<file path="config.mk">
export PLATFORM = asap7
export DESIGN_NAME = dcn_seq
export DESIGN_NICKNAME = d
export VERILOG_FILES = /design/src/rtl/dcn_seq.sv
export SDC_FILE = /design/constraint.sdc
export NUM_CORES = 1
export LEC_CHECK = 0
export BUFFER_PORTS_ARGS = -buffer_cell BUFx2_ASAP7_75t_R
export CORE_ASPECT_RATIO = 1.75
export CORE_MARGIN = 3
export CORE_UTILIZATION = 35
export CORNER = TC
export CTS_CLUSTER_SIZE = 16
export DETAILED_ROUTE_END_ITERATION = 10
export PLACE_DENSITY_LB_ADDON = 0.25
export SYNTH_ARGS = -nofsm -noshare
export SYNTH_HDL_FRONTEND = slang
export SYNTH_SLANG_ARGS = --single-unit
</file>
<file path="constraint.sdc">
# times in ps, capacitances in fF
create_clock -name clk -period 275 [get_ports clk]
set_clock_uncertainty 20 [all_clocks]
set_input_delay 0 -clock clk [delete_from_list [all_inputs] [get_ports clk]]
set_output_delay 0 -clock clk [all_outputs]
set_load 5 [all_outputs]
</file>
<file path="src/rtl/dcn_seq.sv">
// rtl/dcn_seq.sv - registered binary-to-one-hot decoder with select sequencer
//
// Decodes a W-bit select register onto COUNT one-hot outputs.
// The select register either follows `a` (direct mode) or is loaded and
// stepped with wrap-around (scan mode).
//
// Ports:
//   clk   - clock, rising edge
//   rst   - asynchronous active-high reset
//   ena   - global enable; low freezes sel and zeroes d/wrap/err
//   mode  - 0 = direct, 1 = scan
//   load  - scan: load `a` into sel (wins over step)
//   step  - scan: move sel one position
//   up    - step direction, 1 = increment
//   a     - select value (direct) or load value (scan)
//   d     - registered one-hot decode of sel
//   sel   - current select register
//   wrap  - one-cycle pulse when a step wraps around
//   err   - one-cycle pulse when `a` is out of range
module dcn_seq #(
   parameter int W     = 3,
   parameter int COUNT = 8
) (
   input  logic             clk,
   input  logic             rst,
   input  logic             ena,
   input  logic             mode,
   input  logic             load,
   input  logic             step,
   input  logic             up,
   input  logic [W-1:0]     a,
   output logic [COUNT-1:0] d,
   output logic [W-1:0]     sel,
   output logic             wrap,
   output logic             err
);

   // COUNT may equal 2**W, so the range check needs one extra bit.
   localparam logic [W:0]   COUNT_W = (W+1)'(COUNT);
   localparam logic [W-1:0] LAST    = W'(COUNT - 1);

   logic [W-1:0]     sel_q, sel_d;
   logic [COUNT-1:0] d_q, d_d;
   logic             wrap_q, wrap_d;
   logic             err_q, err_d;
   logic             a_ok;

   always_comb begin
      sel_d  = sel_q;
      wrap_d = 1'b0;
      err_d  = 1'b0;
      d_d    = '0;
      a_ok   = ({1'b0, a} < COUNT_W);

      if (ena) begin
         if (!mode || load) begin
            // Direct mode and scan-load share the same range-checked load.
            // In scan mode a rejected load still swallows any step.
            if (a_ok) begin
               sel_d = a;
            end else begin
               err_d = 1'b1;
            end
         end else if (step) begin
            // Wrap is detected by comparing against the end points, so
            // a non-power-of-two COUNT never relies on W-bit overflow.
            if (up) begin
               if (sel_q == LAST) begin
                  sel_d  = '0;
                  wrap_d = 1'b1;
               end else begin
                  sel_d = sel_q + W'(1);
               end
            end else begin
               if (sel_q == '0) begin
                  sel_d  = LAST;
                  wrap_d = 1'b1;
               end else begin
                  sel_d = sel_q - W'(1);
               end
            end
         end

         for (int i = 0; i < COUNT; i++) begin
            d_d[i] = (sel_d == W'(i));
         end
      end
   end

   always_ff @(posedge clk or posedge rst) begin
      if (rst) begin
         sel_q  <= '0;
         d_q    <= '0;
         wrap_q <= 1'b0;
         err_q  <= 1'b0;
      end else begin
         sel_q  <= sel_d;
         d_q    <= d_d;
         wrap_q <= wrap_d;
         err_q  <= err_d;
      end
   end

   assign d    = d_q;
   assign sel  = sel_q;
   assign wrap = wrap_q;
   assign err  = err_q;

endmodule

</file>
# After elaboration in Yosys (flattened, before gate mapping)
# Cells that the tools add are included.
dict set report op_classes {
  eq_ne 8
  n_addsub 2
  n_reduce_logical 4
  muxes 13
}
# cell count
set ops {}
lappend ops {{$mux 3} 6}
lappend ops {{$eq 3x3->1 const B} 5}
lappend ops {{$mux 8} 1}
lappend ops {{$eq 3x2->1 const B} 2}
lappend ops {{$logic_not 3->1} 2}
lappend ops {{$mux 1} 6}
lappend ops {{$add 3x1->3 const B} 1}
lappend ops {{$eq 3x1->1 const B} 1}
lappend ops {{$sub 3x1->3 const B} 1}
lappend ops {{$logic_not 1->1} 1}
lappend ops {{$logic_or 1x1->1} 1}
dict set report totals {
  inputBits 10
  wordCells 30
  output_inout_bits 13
  reg_bits 12
}

# Logic depth before layout (Yosys ltp)
# Gate-level depths: netlist of the first run.
dict set report depth {
  depth_word 8
  ltp_mapped 5
  mapped_depth_nobuf 5
}

# Worst setup path after synthesis of the first run
# OpenSTA, ideal clock, no wires.
dict set report synth_timing {
  path_kind {register -> register}
  from {register sel_q[0] (netlist: sel[0])}
  to {register d_q[7] (netlist: d[7])}
  required_time_ps 233.2
  setup_slack_ps -4.6
  path_buffers 0
  stages_incl_launch_ff 6
  period_less_slack_ps 279.6
  t_arrival_ps 237.9
  setup_time_ps 21.8
  cell_sequence {DFFASRHQNx1 INVx3 AND4x2 OA211x2 AO221x2 AND4x2}
}
dict set report synth_between {
  elab_chain_len 8
  elab_cells_between_ends 12
  classes_between {add/sub: 2; eq/ne: 2; mux: 7; reduce/logical: 1}
}
# item line_no
set synth_lines {}
lappend synth_lines {{from (decl)} 42} ;# logic [W-1:0] sel_q, sel_d;
lappend synth_lines {{from (signal assigned)} 97} ;# sel_q <= sel_d;
lappend synth_lines {{$sub 3x1->3 (tied with other cells)} 79} ;# sel_d = sel_q - W'(1);
lappend synth_lines {{$mux 3 (on tied branches)} {75, 68}}
lappend synth_lines {{$mux 3} 67} ;# if (up) begin
lappend synth_lines {{$mux 3 (*)} 64} ;# end else if (step) begin
lappend synth_lines {{$mux 3 (*)} 56} ;# if (!mode || load) begin
lappend synth_lines {{$mux 3 (*)} 55} ;# if (ena) begin
lappend synth_lines {{$eq 3x3->1 (*)} 85} ;# d_d[i] = (sel_d == W'(i));
lappend synth_lines {{$mux 8 (*)} 55}
lappend synth_lines {{net d_d[7]} 43} ;# logic [COUNT-1:0] d_q, d_d;
lappend synth_lines {{to (signal assigned)} 93} ;# d_q <= '0;
lappend synth_lines {{to (signal assigned)} 98} ;# d_q <= d_d;
lappend synth_lines {{to (decl)} 43}
# The timed path passes the listed nets; every way through them passes the cells marked *. The select of a mux whose other input is x is not followed.
# A chain may end at the register's enable or synchronous reset.

# Worst setup path after layout of the first run
# Same ends and word-level chain as after synthesis.

==> key figures, run 1 <==
CTS
  • Worst-Skew Late Latency: 40 ps
  • Clock root buffer master: BUFx2
  • Clock Pin Slew Worst Setup and Hold Paths: 20 ps
  • TritonCTS buffer count: 3
  • TritonCTS clock tree: built
  • Htree depth: 1
  • Clock buffer depth: 2
  • # clock sinks: 12

Routing
  • DR DRC count: 0
  • Wire per inst: 1.25 um
  • Starting DRT DRC Count: 20
  • Vias per cell: 4.43
  • Vias: 771
  • Post-route ant nets: 0
  • Total wire length: 218 um
  • Drt pass-1 iters: 2

Placed design
  • IO buf count: 21
  • Placed cell count: 155
  • Dpl hpwl: 192 um
  • Placer Congestion: 0.517
  • Post-Place Worst Slack: 0.660 ps

Flow run
  • MaxCap Viol Count: 0

STA
  • TNS Setup: 0 ps
  • Worst Setup Slack, final: 4.32 ps
  • RSZ-0062 raised after global routing: yes
  • Fin. Hold Viols: 0
  • Period minus WS final: 271 ps
  • Final setup violation count: 0
  • Max Clk Rate: 3690 MHz
  • Crit share post-route: 0.984
  • Slew at the pin closest to its max-slew limit: 61.1 ps
  • Relative slew slack: 0.809
  • Max-slew violations: 0

Floorplan
  • DIE WIDTH: 10.0 um
  • Die area: 131 sq um
  • Rows: 25
  • Die height: 13.0 um
  • Initial Util: 0.367
  • IO Pins: 23
  • Core area: 27.0 sq um

Yosys
  • Asr flop ratio synth: 1.00
  • Cell count after synthesis: 73
  • Synth Register Bits: 12
  • Top-area cell type share of the netlist area: 0.459
  • Synth Flop Type: DFFASRHQNx1
  • Sequential fraction of the synthesis area: 0.459
  • Synth cell types: 24
  • Most instantiated library cell after synthesis: INVx1
  • Cell Area, Synth: 9.90 sq um
  • Avg Inst Size Synth: 0.136 sq um
  • Ranking of synthesized cells by area: DFFASRHQNx1, INVx1, AND4x2
  • Yosys top cell by area: DFFASRHQNx1
  • Ys Warns: 1
  • Synth cell count leaders: INVx1, DFFASRHQNx1, AND3x1

Setup path
  • Slowest CP cell: DFFASRHQNx1
  • CP most frequent cell: AND4x2
  • CP endpoint kind: flip-flop
  • CP peak stage delay: 83 ps
  • Worst flop-to-flop path endpoint: d[7]
  • Critical Path Start Type: flip-flop
  • Critical path class: flip-flop to flip-flop
  • Setup slack, reg-to-reg: 4 ps
  • Worst r2r src: sel[0]
  • Crit path DAT: 275 ps
  • Worst path required time: 279 ps
  • CP max FO: 5
  • FF-to-FF path depth: 5
  • Critical Path, Cell by Cell: INVx3 -> AND4x2 -> OA211x2 -> AO221x2 -> AND4x2

Hold path
  • Worst hold stages: 4
  • Hold Path Class: input pin to flip-flop
  • Hold path start: ena
  • Worst Hold End: sel[1]

Finish
  • Sequential Area: 4.55 sq um
  • # diodes: 0
  • Footprint of the multi-input gates: 4.26 sq um
  • FILL cells: 164
  • Final Util: 0.551
  • Area added between synthesis and finish: 50.2%
  • Share of cells above drive strength 1: 0.516
  • Non-filler cells in the finished layout: 174
  • Layout net count: 136

Global routing
  • Total track usage: 0.0214
  • Vias in the first global route: 734
  • First-pass GRT wire length: 340 um
  • Largest net degree at the start of global routing: 13
  • Grt ovf: 0

Power
  • Power Dens Cells: 7460 mW/mm^2
  • Pwr Total: 0.000111 W
  • Static Leak: 9.80 nW
  • Peak VDD IR: 1.74 mV

Status
  • Outcome: finished, final reports clean
==> flip-flops by register name (all words and copies together) (netlist names) <==
name	cells
wrap	1
sel	3
d	8
==> worst max-delay path by stage <==
stage / from / to / cells past startpoint
6_report: sel[0] / d[7] / 5
5_1_grt: sel[0] / d[7] / 5
4_1_cts: sel[1] / d[7] / 5
3_5_place_dp: sel[1] / d[7] / 5
3_3_place_gp: sel[1] / d[7] / 5
2_1_floorplan: sel[0] / d[7] / 5
==> logic make-up after synthesis <==
| kind of cell | synth area share |
|---|---|
| AND/OR/NAND/NOR | 0.242 |
| buffers and inverters | 0.102 |
| AO/OA/AOI/OAI | 0.156 |
| flip-flops | 0.459 |
| XOR/XNOR | 0.0324 |
| other | 0.00884 |
==> layer usage <==
layer  vias to the layer above  track usage  routed length [um]
M1                         326            -                   -
M2                         403       0.0264                  52
M3                          30       0.0466                 115
M4                          12       0.0168                  35
M5                           0       0.0152                  15
M6                           0            0                   0
M7                           -            0                   0
==> per-stage QoR <==
| stage | cell area [sq um] | hold WS, ps |
|---|---|---|
| after floorplan | 10.4 | -16.4 |
| after global placement | 13.4 | 5.17 |
| after detailed placement | 13.4 | 5.58 |
| after CTS | 14.6 | 0.195 |
| after global routing | 14.9 | 1.44 |
| final | 14.9 | 0.462 |
==> cells in the final DEF, fill, tap and decap left out, drive strengths merged <==
cell type	instances
INV	18
AOI21	1
OA21	5
TIELO	1
AOI221	1
AO221	1
AND3	9
DFFASRHQN	12
NOR2	3
OAI21	1
AO21	1
XNOR2	2
TIEHI	12
OA211	1
AND4	6
NAND2	4
AND2	2
AO31	1
BUF	42
OR3	1
==> critical path, delay by kind of cell, from the launching register on <==
kind	cells	cell delay (ps)
DFF	1	83
and+or+nand+nor	2	73
AOI/OAI and AO/OA	2	61
buffers and inverters	1	17
==> area by class of cell <==
cell class	instances	share of cell area
clock buffers	3	0.0147
inverters	18	0.0578
multi-input cells	39	0.286
flip-flops and latches	12	0.306
well taps	50	0.0980
tie cells	13	0.0382
repair buffers	39	0.199
==> power by group <==
| part | leakage (nW) | internal (W) | switching [W] | total [W] |
|---|---|---|---|---|
| registers | 1.86 | 0.0000378 | 0.00000243 | 0.0000402 |
| logic | 7.73 | 0.0000203 | 0.0000246 | 0.0000449 |
| clock network | 0.205 | 0.0000112 | 0.0000145 | 0.0000258 |
==> repair_timing <==
item                                    4_1_cts  5_1_grt
resized for setup                             0        0
hold buffers                                 14        0
endpoints found under the setup margin        0        4
hold endpoints to repair                     24        0
setup buffers                                 0        2
No activity file was read; power rests on OpenSTA's default activity.
==> inputs of run 2 (changes only) <==
Settings changed: CORE_ASPECT_RATIO 1.75 to unset, CORE_UTILIZATION 35 to 46.
==> run 2 against run 1 <==
Register-to-register slack improved by 6 ps. Core utilization increased by 16 points. Fmax is 2.2% higher. Non-clock buffer count decreased by 2. Critical path depth is 1 higher. Routed wire length increased by 3.7%. Die area shrank 13%. Total power shrank 0.54%.
==> key figures, run 2 (same netlist as run 1, synthesis figures left out) <==
CTS
  • Clock Pin Slew Worst Setup and Hold Paths: 21 ps (+2 ps)
  • TritonCTS buffer count: 3 (unchanged)
  • # clock sinks: 12 (unchanged)
  • TritonCTS clock tree: built
  • Worst-Skew Late Latency: 39 ps (about the same)
  • Htree depth: 1 (unchanged)
  • CTS resizes: 0 (unchanged)
  • Clock root buffer master: BUFx2
  • Clock buffer depth: 2 (unchanged)

Hold path
  • Hold path start: ena
  • Hold Path Class: input pin to flip-flop

Routing
  • M2 wire length: 63 um (+21%)
  • Vias per cell: 5.18 (+17%)
  • Vias: 798 (+3.5%)
  • Wire per inst: 1.47 um (+17%)
  • Detail Route M3 WL: 109 um (-5.2%)
  • Post-route ant nets: 0 (unchanged)
  • M4 wire length: 39 um (+11%)
  • Starting DRT DRC Count: 19 (-5.0%)
  • DR DRC count: 0 (unchanged)
  • Total wire length: 226 um (+3.7%)
  • Drt pass-1 iters: 4 (+2)

Setup path
  • Critical Path, Cell by Cell: BUFx6f -> INVx3 -> AND4x2 -> OA211x2 -> AO221x2 -> AND4x2
  • CP peak stage delay: 61 ps (-21 ps)
  • Worst flop-to-flop path endpoint: d[7]
  • Critical Path Start Type: flip-flop
  • Critical path class: flip-flop to flip-flop
  • Slowest CP cell: DFFASRHQNx1
  • CP Capture Point: d[7]
  • Worst r2r src: sel[0]
  • CP endpoint kind: flip-flop
  • CP max FO: 6 (+1)
  • Worst path required time: 278 ps (about the same)
  • Setup slack, reg-to-reg: 10 ps (+6 ps)
  • CP startpoint: sel[0]
  • Crit path DAT: 268 ps (-7 ps)
  • CP most frequent cell: AND4x2
  • FF-to-FF path depth: 6 (+1)

Power
  • Static Leak: 9.59 nW (-2.2%)
  • Peak VDD IR: 2.86 mV (+64%)
  • Power Dens Cells: 7790 mW/mm^2 (+4.4%)
  • Pwr Total: 0.000110 W (-0.54%)

Finish
  • Layout net count: 134 (-1.5%)
  • Final Util: 0.715 (+0.163)
  • Non-filler cells in the finished layout: 154 (-11%)
  • Commonest non-fill, non-tap cell in the layout: BUFx2
  • Share of cells above drive strength 1: 0.508 (-0.00793)
  • FILL cells: 131 (-20%)
  • Max FFs per register: 8 (unchanged)
  • Footprint of the multi-input gates: 4.26 sq um (unchanged)
  • Sequential Area: 4.55 sq um (unchanged)
  • # diodes: 0 (unchanged)
  • Fin area: 14.2 sq um (-4.7%)
  • Most frequent cells in the layout: BUFx2, INVx1, DFFASRHQNx1, TIEHIx1, AND3x1
  • Area added between synthesis and finish: 43.1%

Floorplan
  • IO Pins: 23 (unchanged)
  • Initial Util: 0.499 (+0.132)
  • Rows: 16 (-36%)
  • Core area: 19.8 sq um (-26%)
  • Die area: 113 sq um (-13%)
  • Die height: 10.6 um (-18%)
  • DIE WIDTH: 10.6 um (+6.2%)

Flow run
  • MaxCap Viol Count: 0 (unchanged)

Placed design
  • Dpl hpwl: 195 um (+1.3%)
  • Placer Congestion: 0.503 (-2.7%)
  • Placed cell count: 136 (-12%)
  • IO buf count: 21 (unchanged)
  • Placed cell area: 12.8 sq um (-4.6%)

STA
  • Relative slew slack: 0.839 (+0.0296)
  • Slew at the pin closest to its max-slew limit: 51.7 ps (-9.49 ps)
  • Crit share post-route: 0.963 (-0.0216)
  • Final setup violation count: 0 (unchanged)
  • RSZ-0062 raised after global routing: no
  • Max Clk Rate: 3780 MHz (+2.2%)
  • Fin. Hold Viols: 0 (unchanged)
  • Period minus WS final: 265 ps (-5.94 ps)
  • Max-slew violations: 0 (unchanged)

Global routing
  • First-pass GRT wire length: 349 um (+2.6%)
  • Grt ovf: 0 (unchanged)
  • Vias in the first global route: 783 (+6.7%)
  • Largest net degree at the start of global routing: 13 (unchanged)
  • Total track usage: 0.0249 (+0.00356)

Status
  • Outcome: finished, final reports clean
## run 2: cell count changes in the layout (fill, tap and decap cells not counted)
cell	previous run	this run
BUFx3	3	1
## run 2: power breakdown
| part | internal, W | switching (W) | total, W |
|---|---|---|---|
| sequential | 0.0000378 | 0.00000224 | 0.0000400 |
| clock | 0.0000113 | 0.0000153 | 0.0000266 |
| combinational | 0.0000191 | 0.0000247 | 0.0000437 |
| total | 0.0000681 | 0.0000422 | 0.000110 |
## run 2: final cells by class
cell class,count,share of cell area
tie cells,13,0.0401
inverters,18,0.0607
repair buffers,37,0.197
multi-input cells,39,0.300
clock buffers,3,0.0154
well taps,32,0.0658
flip-flops and latches,12,0.321
## run 2: metal layers
metal	part of all wire	vias to the layer above	GRT usage
M7	0	-	0
M6	0	0	0
M5	0.062	0	0.0158
M4	0.17	13	0.0210
M3	0.48	37	0.0501
M2	0.28	426	0.0360
M1	-	322	-
## run 2: how the worst min path moves through the flow
| stage | cells past startpoint | slack (ps) | endpoint |
|---|---|---|---|
| 3_3_place_gp | 2 | 6 | wrap |
| 4_1_cts | 4 | 0.3 | d[3] |
| 5_1_grt | 4 | 0.6 | wrap |
| 3_5_place_dp | 2 | 7 | sel[1] |
| 2_1_floorplan | 1 | -16 | d[0] |
| 6_report | 4 | 1 | d[0] |
## run 2: what timing repair did
| action | 4_1_cts | 5_1_grt |
|---|---|---|
| hold buffers | 13 | 1 |
| endpoints found under the hold margin | 24 | 2 |
| setup endpoints to repair | 4 | 0 |
| setup buffers | 1 | 0 |
## run 2: worst max-delay path, delay by kind of cell, from the launching register on
family / cells / cell delay (ps)
AND/OR/NAND/NOR: 2 / 72
AO/OA/AOI/OAI: 2 / 60
flip-flops: 1 / 61
buffers and inverters: 2 / 34
## run 2: through the flow
stage | worst slack (ps) | TNS [ps] | hold WS, ps
after detailed placement | -1.21 | -2.04 | 6.56
final | 10.3 | 0 | 1.01
after CTS | 10.3 | 0 | 0.327
after global placement | 0.884 | 0 | 5.88
after floorplan | -4.62 | -4.62 | -16.4
after global routing | 4.13 | 0 | 0.623
==> inputs of run 3 (changes only) <==
Settings changed: CORE_UTILIZATION 46 to 54.
Clock period 275 ps to 340 ps, I/O delays scaled along.
==> run 3 against run 2 <==
Sequential share of layout area decreased by 0.74 points. Global-route usage increased by 0.75 points. Routed wire length up 27%. Final area is 2.4% higher. Total power fell by 8.1%. Via count grew 11%. Sequential power fell by 15%. Register-to-register slack better by 30 ps. Fmax down 12%. Final cell count increased by 1.3%. Clock power rose by 23%. Critical path depth unchanged. Critical path type unchanged.
==> key figures, run 3 (same netlist as run 1, synthesis figures left out) <==
CTS
  • Clock buffer depth: 2 (unchanged)
  • TritonCTS buffer count: 3 (unchanged)
  • Clock Pin Slew Worst Setup and Hold Paths: 23 ps (+2 ps)
  • Post-CTS Setup Inserts: 0 (-1)
  • Clock root buffer master: BUFx2
  • Worst-Skew Late Latency: 41 ps (+2 ps)
  • TritonCTS clock tree: built
  • # clock sinks: 12 (unchanged)
  • Htree depth: 1 (unchanged)

Routing
  • Vias: 884 (+11%)
  • Vias per cell: 5.67 (+9.4%)
  • Total wire length: 288 um (+27%)
  • M2 wire length: 84 um (+33%)
  • Detail Route M3 WL: 142 um (+30%)
  • Drt pass-1 iters: 4 (unchanged)
  • Post-route ant nets: 0 (unchanged)
  • Wire per inst: 1.85 um (+26%)
  • Starting DRT DRC Count: 34 (+15)
  • M4 wire length: 47 um (+21%)
  • DR DRC count: 0 (unchanged)

Power
  • Clk pwr share: 0.324 (+0.083)
  • Flop pwr share: 0.335 (-0.028)
  • Static Leak: 10.1 nW (+5.8%)
  • Peak VDD IR: 2.21 mV (-22%)
  • Switch share: 0.365 (-0.0176)
  • Power Internal: 0.0000644 W (-5.5%)
  • Power Dens Cells: 6990 mW/mm^2 (-10%)
  • Comb pwr share: 0.342 (-0.054)
  • Net Sw Power: 0.0000370 W (-12%)

STA
  • Crit share post-route: 0.883 (-0.0799)
  • Final setup violation count: 0 (unchanged)
  • RSZ-0062 raised after global routing: no
  • Fin. Hold Viols: 0 (unchanged)
  • TNS Setup: 0 ps (unchanged)
  • Max Clk Rate: 3330 MHz (-12%)
  • Relative slew slack: 0.754 (-0.0842)
  • Max-slew violations: 0 (unchanged)
  • Worst Setup Slack, final: 39.8 ps (+29.6 ps)
  • Slew at the pin closest to its max-slew limit: 78.6 ps (+26.9 ps)
  • Period minus WS final: 300 ps (+35.4 ps)

Finish
  • Fin area: 14.5 sq um (+2.4%)
  • Area added between synthesis and finish: 46.5%
  • Most frequent cells in the layout: BUFx2, INVx1, DFFASRHQNx1, TIEHIx1, AND3x1
  • FILL cells: 60 (-54%)
  • Final Util: 0.911 (+0.196)
  • Commonest non-fill, non-tap cell in the layout: BUFx2
  • Layout net count: 139 (+3.7%)
  • Share of cells above drive strength 1: 0.531 (+0.0231)
  • Max FFs per register: 8 (unchanged)
  • # diodes: 0 (unchanged)

Setup path
  • Critical Path Start Type: flip-flop
  • FF-to-FF path depth: 6 (unchanged)
  • Critical path class: flip-flop to flip-flop
  • CP endpoint kind: flip-flop
  • CP peak stage delay: 90 ps (+28 ps)
  • CP max FO: 6 (unchanged)
  • Crit path DAT: 306 ps (+38 ps)
  • Worst path required time: 346 ps (+68 ps)
  • Critical Path, Cell by Cell: XNOR2x2 -> OR3x1 -> AO31x2 -> NOR2x1 -> AND3x1 -> BUFx2
  • Slowest CP cell: DFFASRHQNx1
  • Worst flop-to-flop path endpoint: d[1]
  • CP startpoint: sel[0]
  • CP Capture Point: d[1]
  • Worst r2r src: sel[0]
  • Setup slack, reg-to-reg: 40 ps (+30 ps)

Hold path
  • Hold Path Class: input pin to flip-flop

Floorplan
  • Die height: 10.3 um (-3.4%)
  • Rows: 14 (-2)
  • Core area: 15.9 sq um (-20%)
  • DIE WIDTH: 10.3 um (-3.4%)
  • IO Pins: 23 (unchanged)
  • Initial Util: 0.622 (+0.123)
  • Die area: 106 sq um (-6.6%)

Global routing
  • Total track usage: 0.0324 (+0.00748)
  • Grt ovf: 0 (unchanged)
  • First-pass GRT wire length: 424 um (+21%)
  • Vias in the first global route: 842 (+7.5%)
  • Largest net degree at the start of global routing: 13 (unchanged)

Flow run
  • MaxCap Viol Count: 0 (unchanged)

Status
  • Outcome: finished, final reports clean

Placed design
  • Placer Congestion: 0.509 (+1.3%)
  • Dpl hpwl: 189 um (-3.0%)
  • IO buf count: 21 (unchanged)
  • Post-Place Worst Slack: 63.2 ps (+64.4 ps)
  • Placed cell area: 12.6 sq um (-1.6%)
## run 3: cell types whose count changed in the layout (fill, tap and decap cells not counted), sizes merged
cell and delta:
BUF +6
## run 3: critical path, delay by kind of cell (launching register included)
| kind | cells | cell delay (ps) |
|---|---|---|
| buf+inv | 1 | 18 |
| compound gates | 1 | 30 |
| simple gates | 3 | 75 |
| flops | 1 | 90 |
| xor+xnor | 1 | 50 |
## run 3: timing repair
item / 4_1_cts / 5_1_grt
hold buffers: 21 / 0
resized for setup: 0 / 0
hold endpoints to repair: 24 / 0
## run 3: how the worst min path moves through the flow
stage	start	endpoint	slack, ps	cells past startpoint
2_1_floorplan	rst	d[0]	-16	1
5_1_grt	a[0]	d[7]	8	4
4_1_cts	a[0]	d[7]	5	4
3_3_place_gp	rst	sel[0]	5	2
3_5_place_dp	rst	sel[2]	6	2
6_report	a[2]	d[6]	9	4
## run 3: power by group through the flow
stage | Combinational, W | Clock [W] | Sequential [W]
floorplan | 0.0000229 | 0 | 0.0000341
global route | 0.0000359 | 0.0000337 | 0.0000341
finish | 0.0000346 | 0.0000328 | 0.0000339
detailed placement | 0.0000299 | 0 | 0.0000346
CTS | 0.0000337 | 0.0000326 | 0.0000338
global placement | 0.0000296 | 0 | 0.0000344
## run 3: routing by layer
layer / vias to the layer above / track usage / share of wire
M7: - / 0 / 0
M6: 0 / 0 / 0
M5: 0 / 0.0168 / 0.049
M4: 12 / 0.0292 / 0.16
M3: 73 / 0.0662 / 0.49
M2: 466 / 0.0473 / 0.29
M1: 333 / - / -
## run 3: cell type report
| cell class | count | area (sq um) | area share |
|---|---|---|---|
| flip-flops and latches | 12 | 4.55 | 0.314 |
| multi-input cells | 39 | 4.26 | 0.293 |
| repair buffers | 42 | 3.06 | 0.211 |
| inverters | 18 | 0.860 | 0.0593 |
| well taps | 28 | 0.816 | 0.0563 |
| tie cells | 13 | 0.569 | 0.0392 |
| clock buffers | 4 | 0.394 | 0.0271 |
## run 3: per-stage QoR
step / hold slack, ps / std cells / power, W
final: 9.15 / 156 / 0.000101
after global routing: 8.02 / 156 / 0.000104
after CTS: 4.59 / 156 / 0.000100
after detailed placement: 5.57 / 131 / 0.0000645
after global placement: 5.36 / 131 / 0.0000640
after floorplan: -16.4 / 84 / 0.0000571
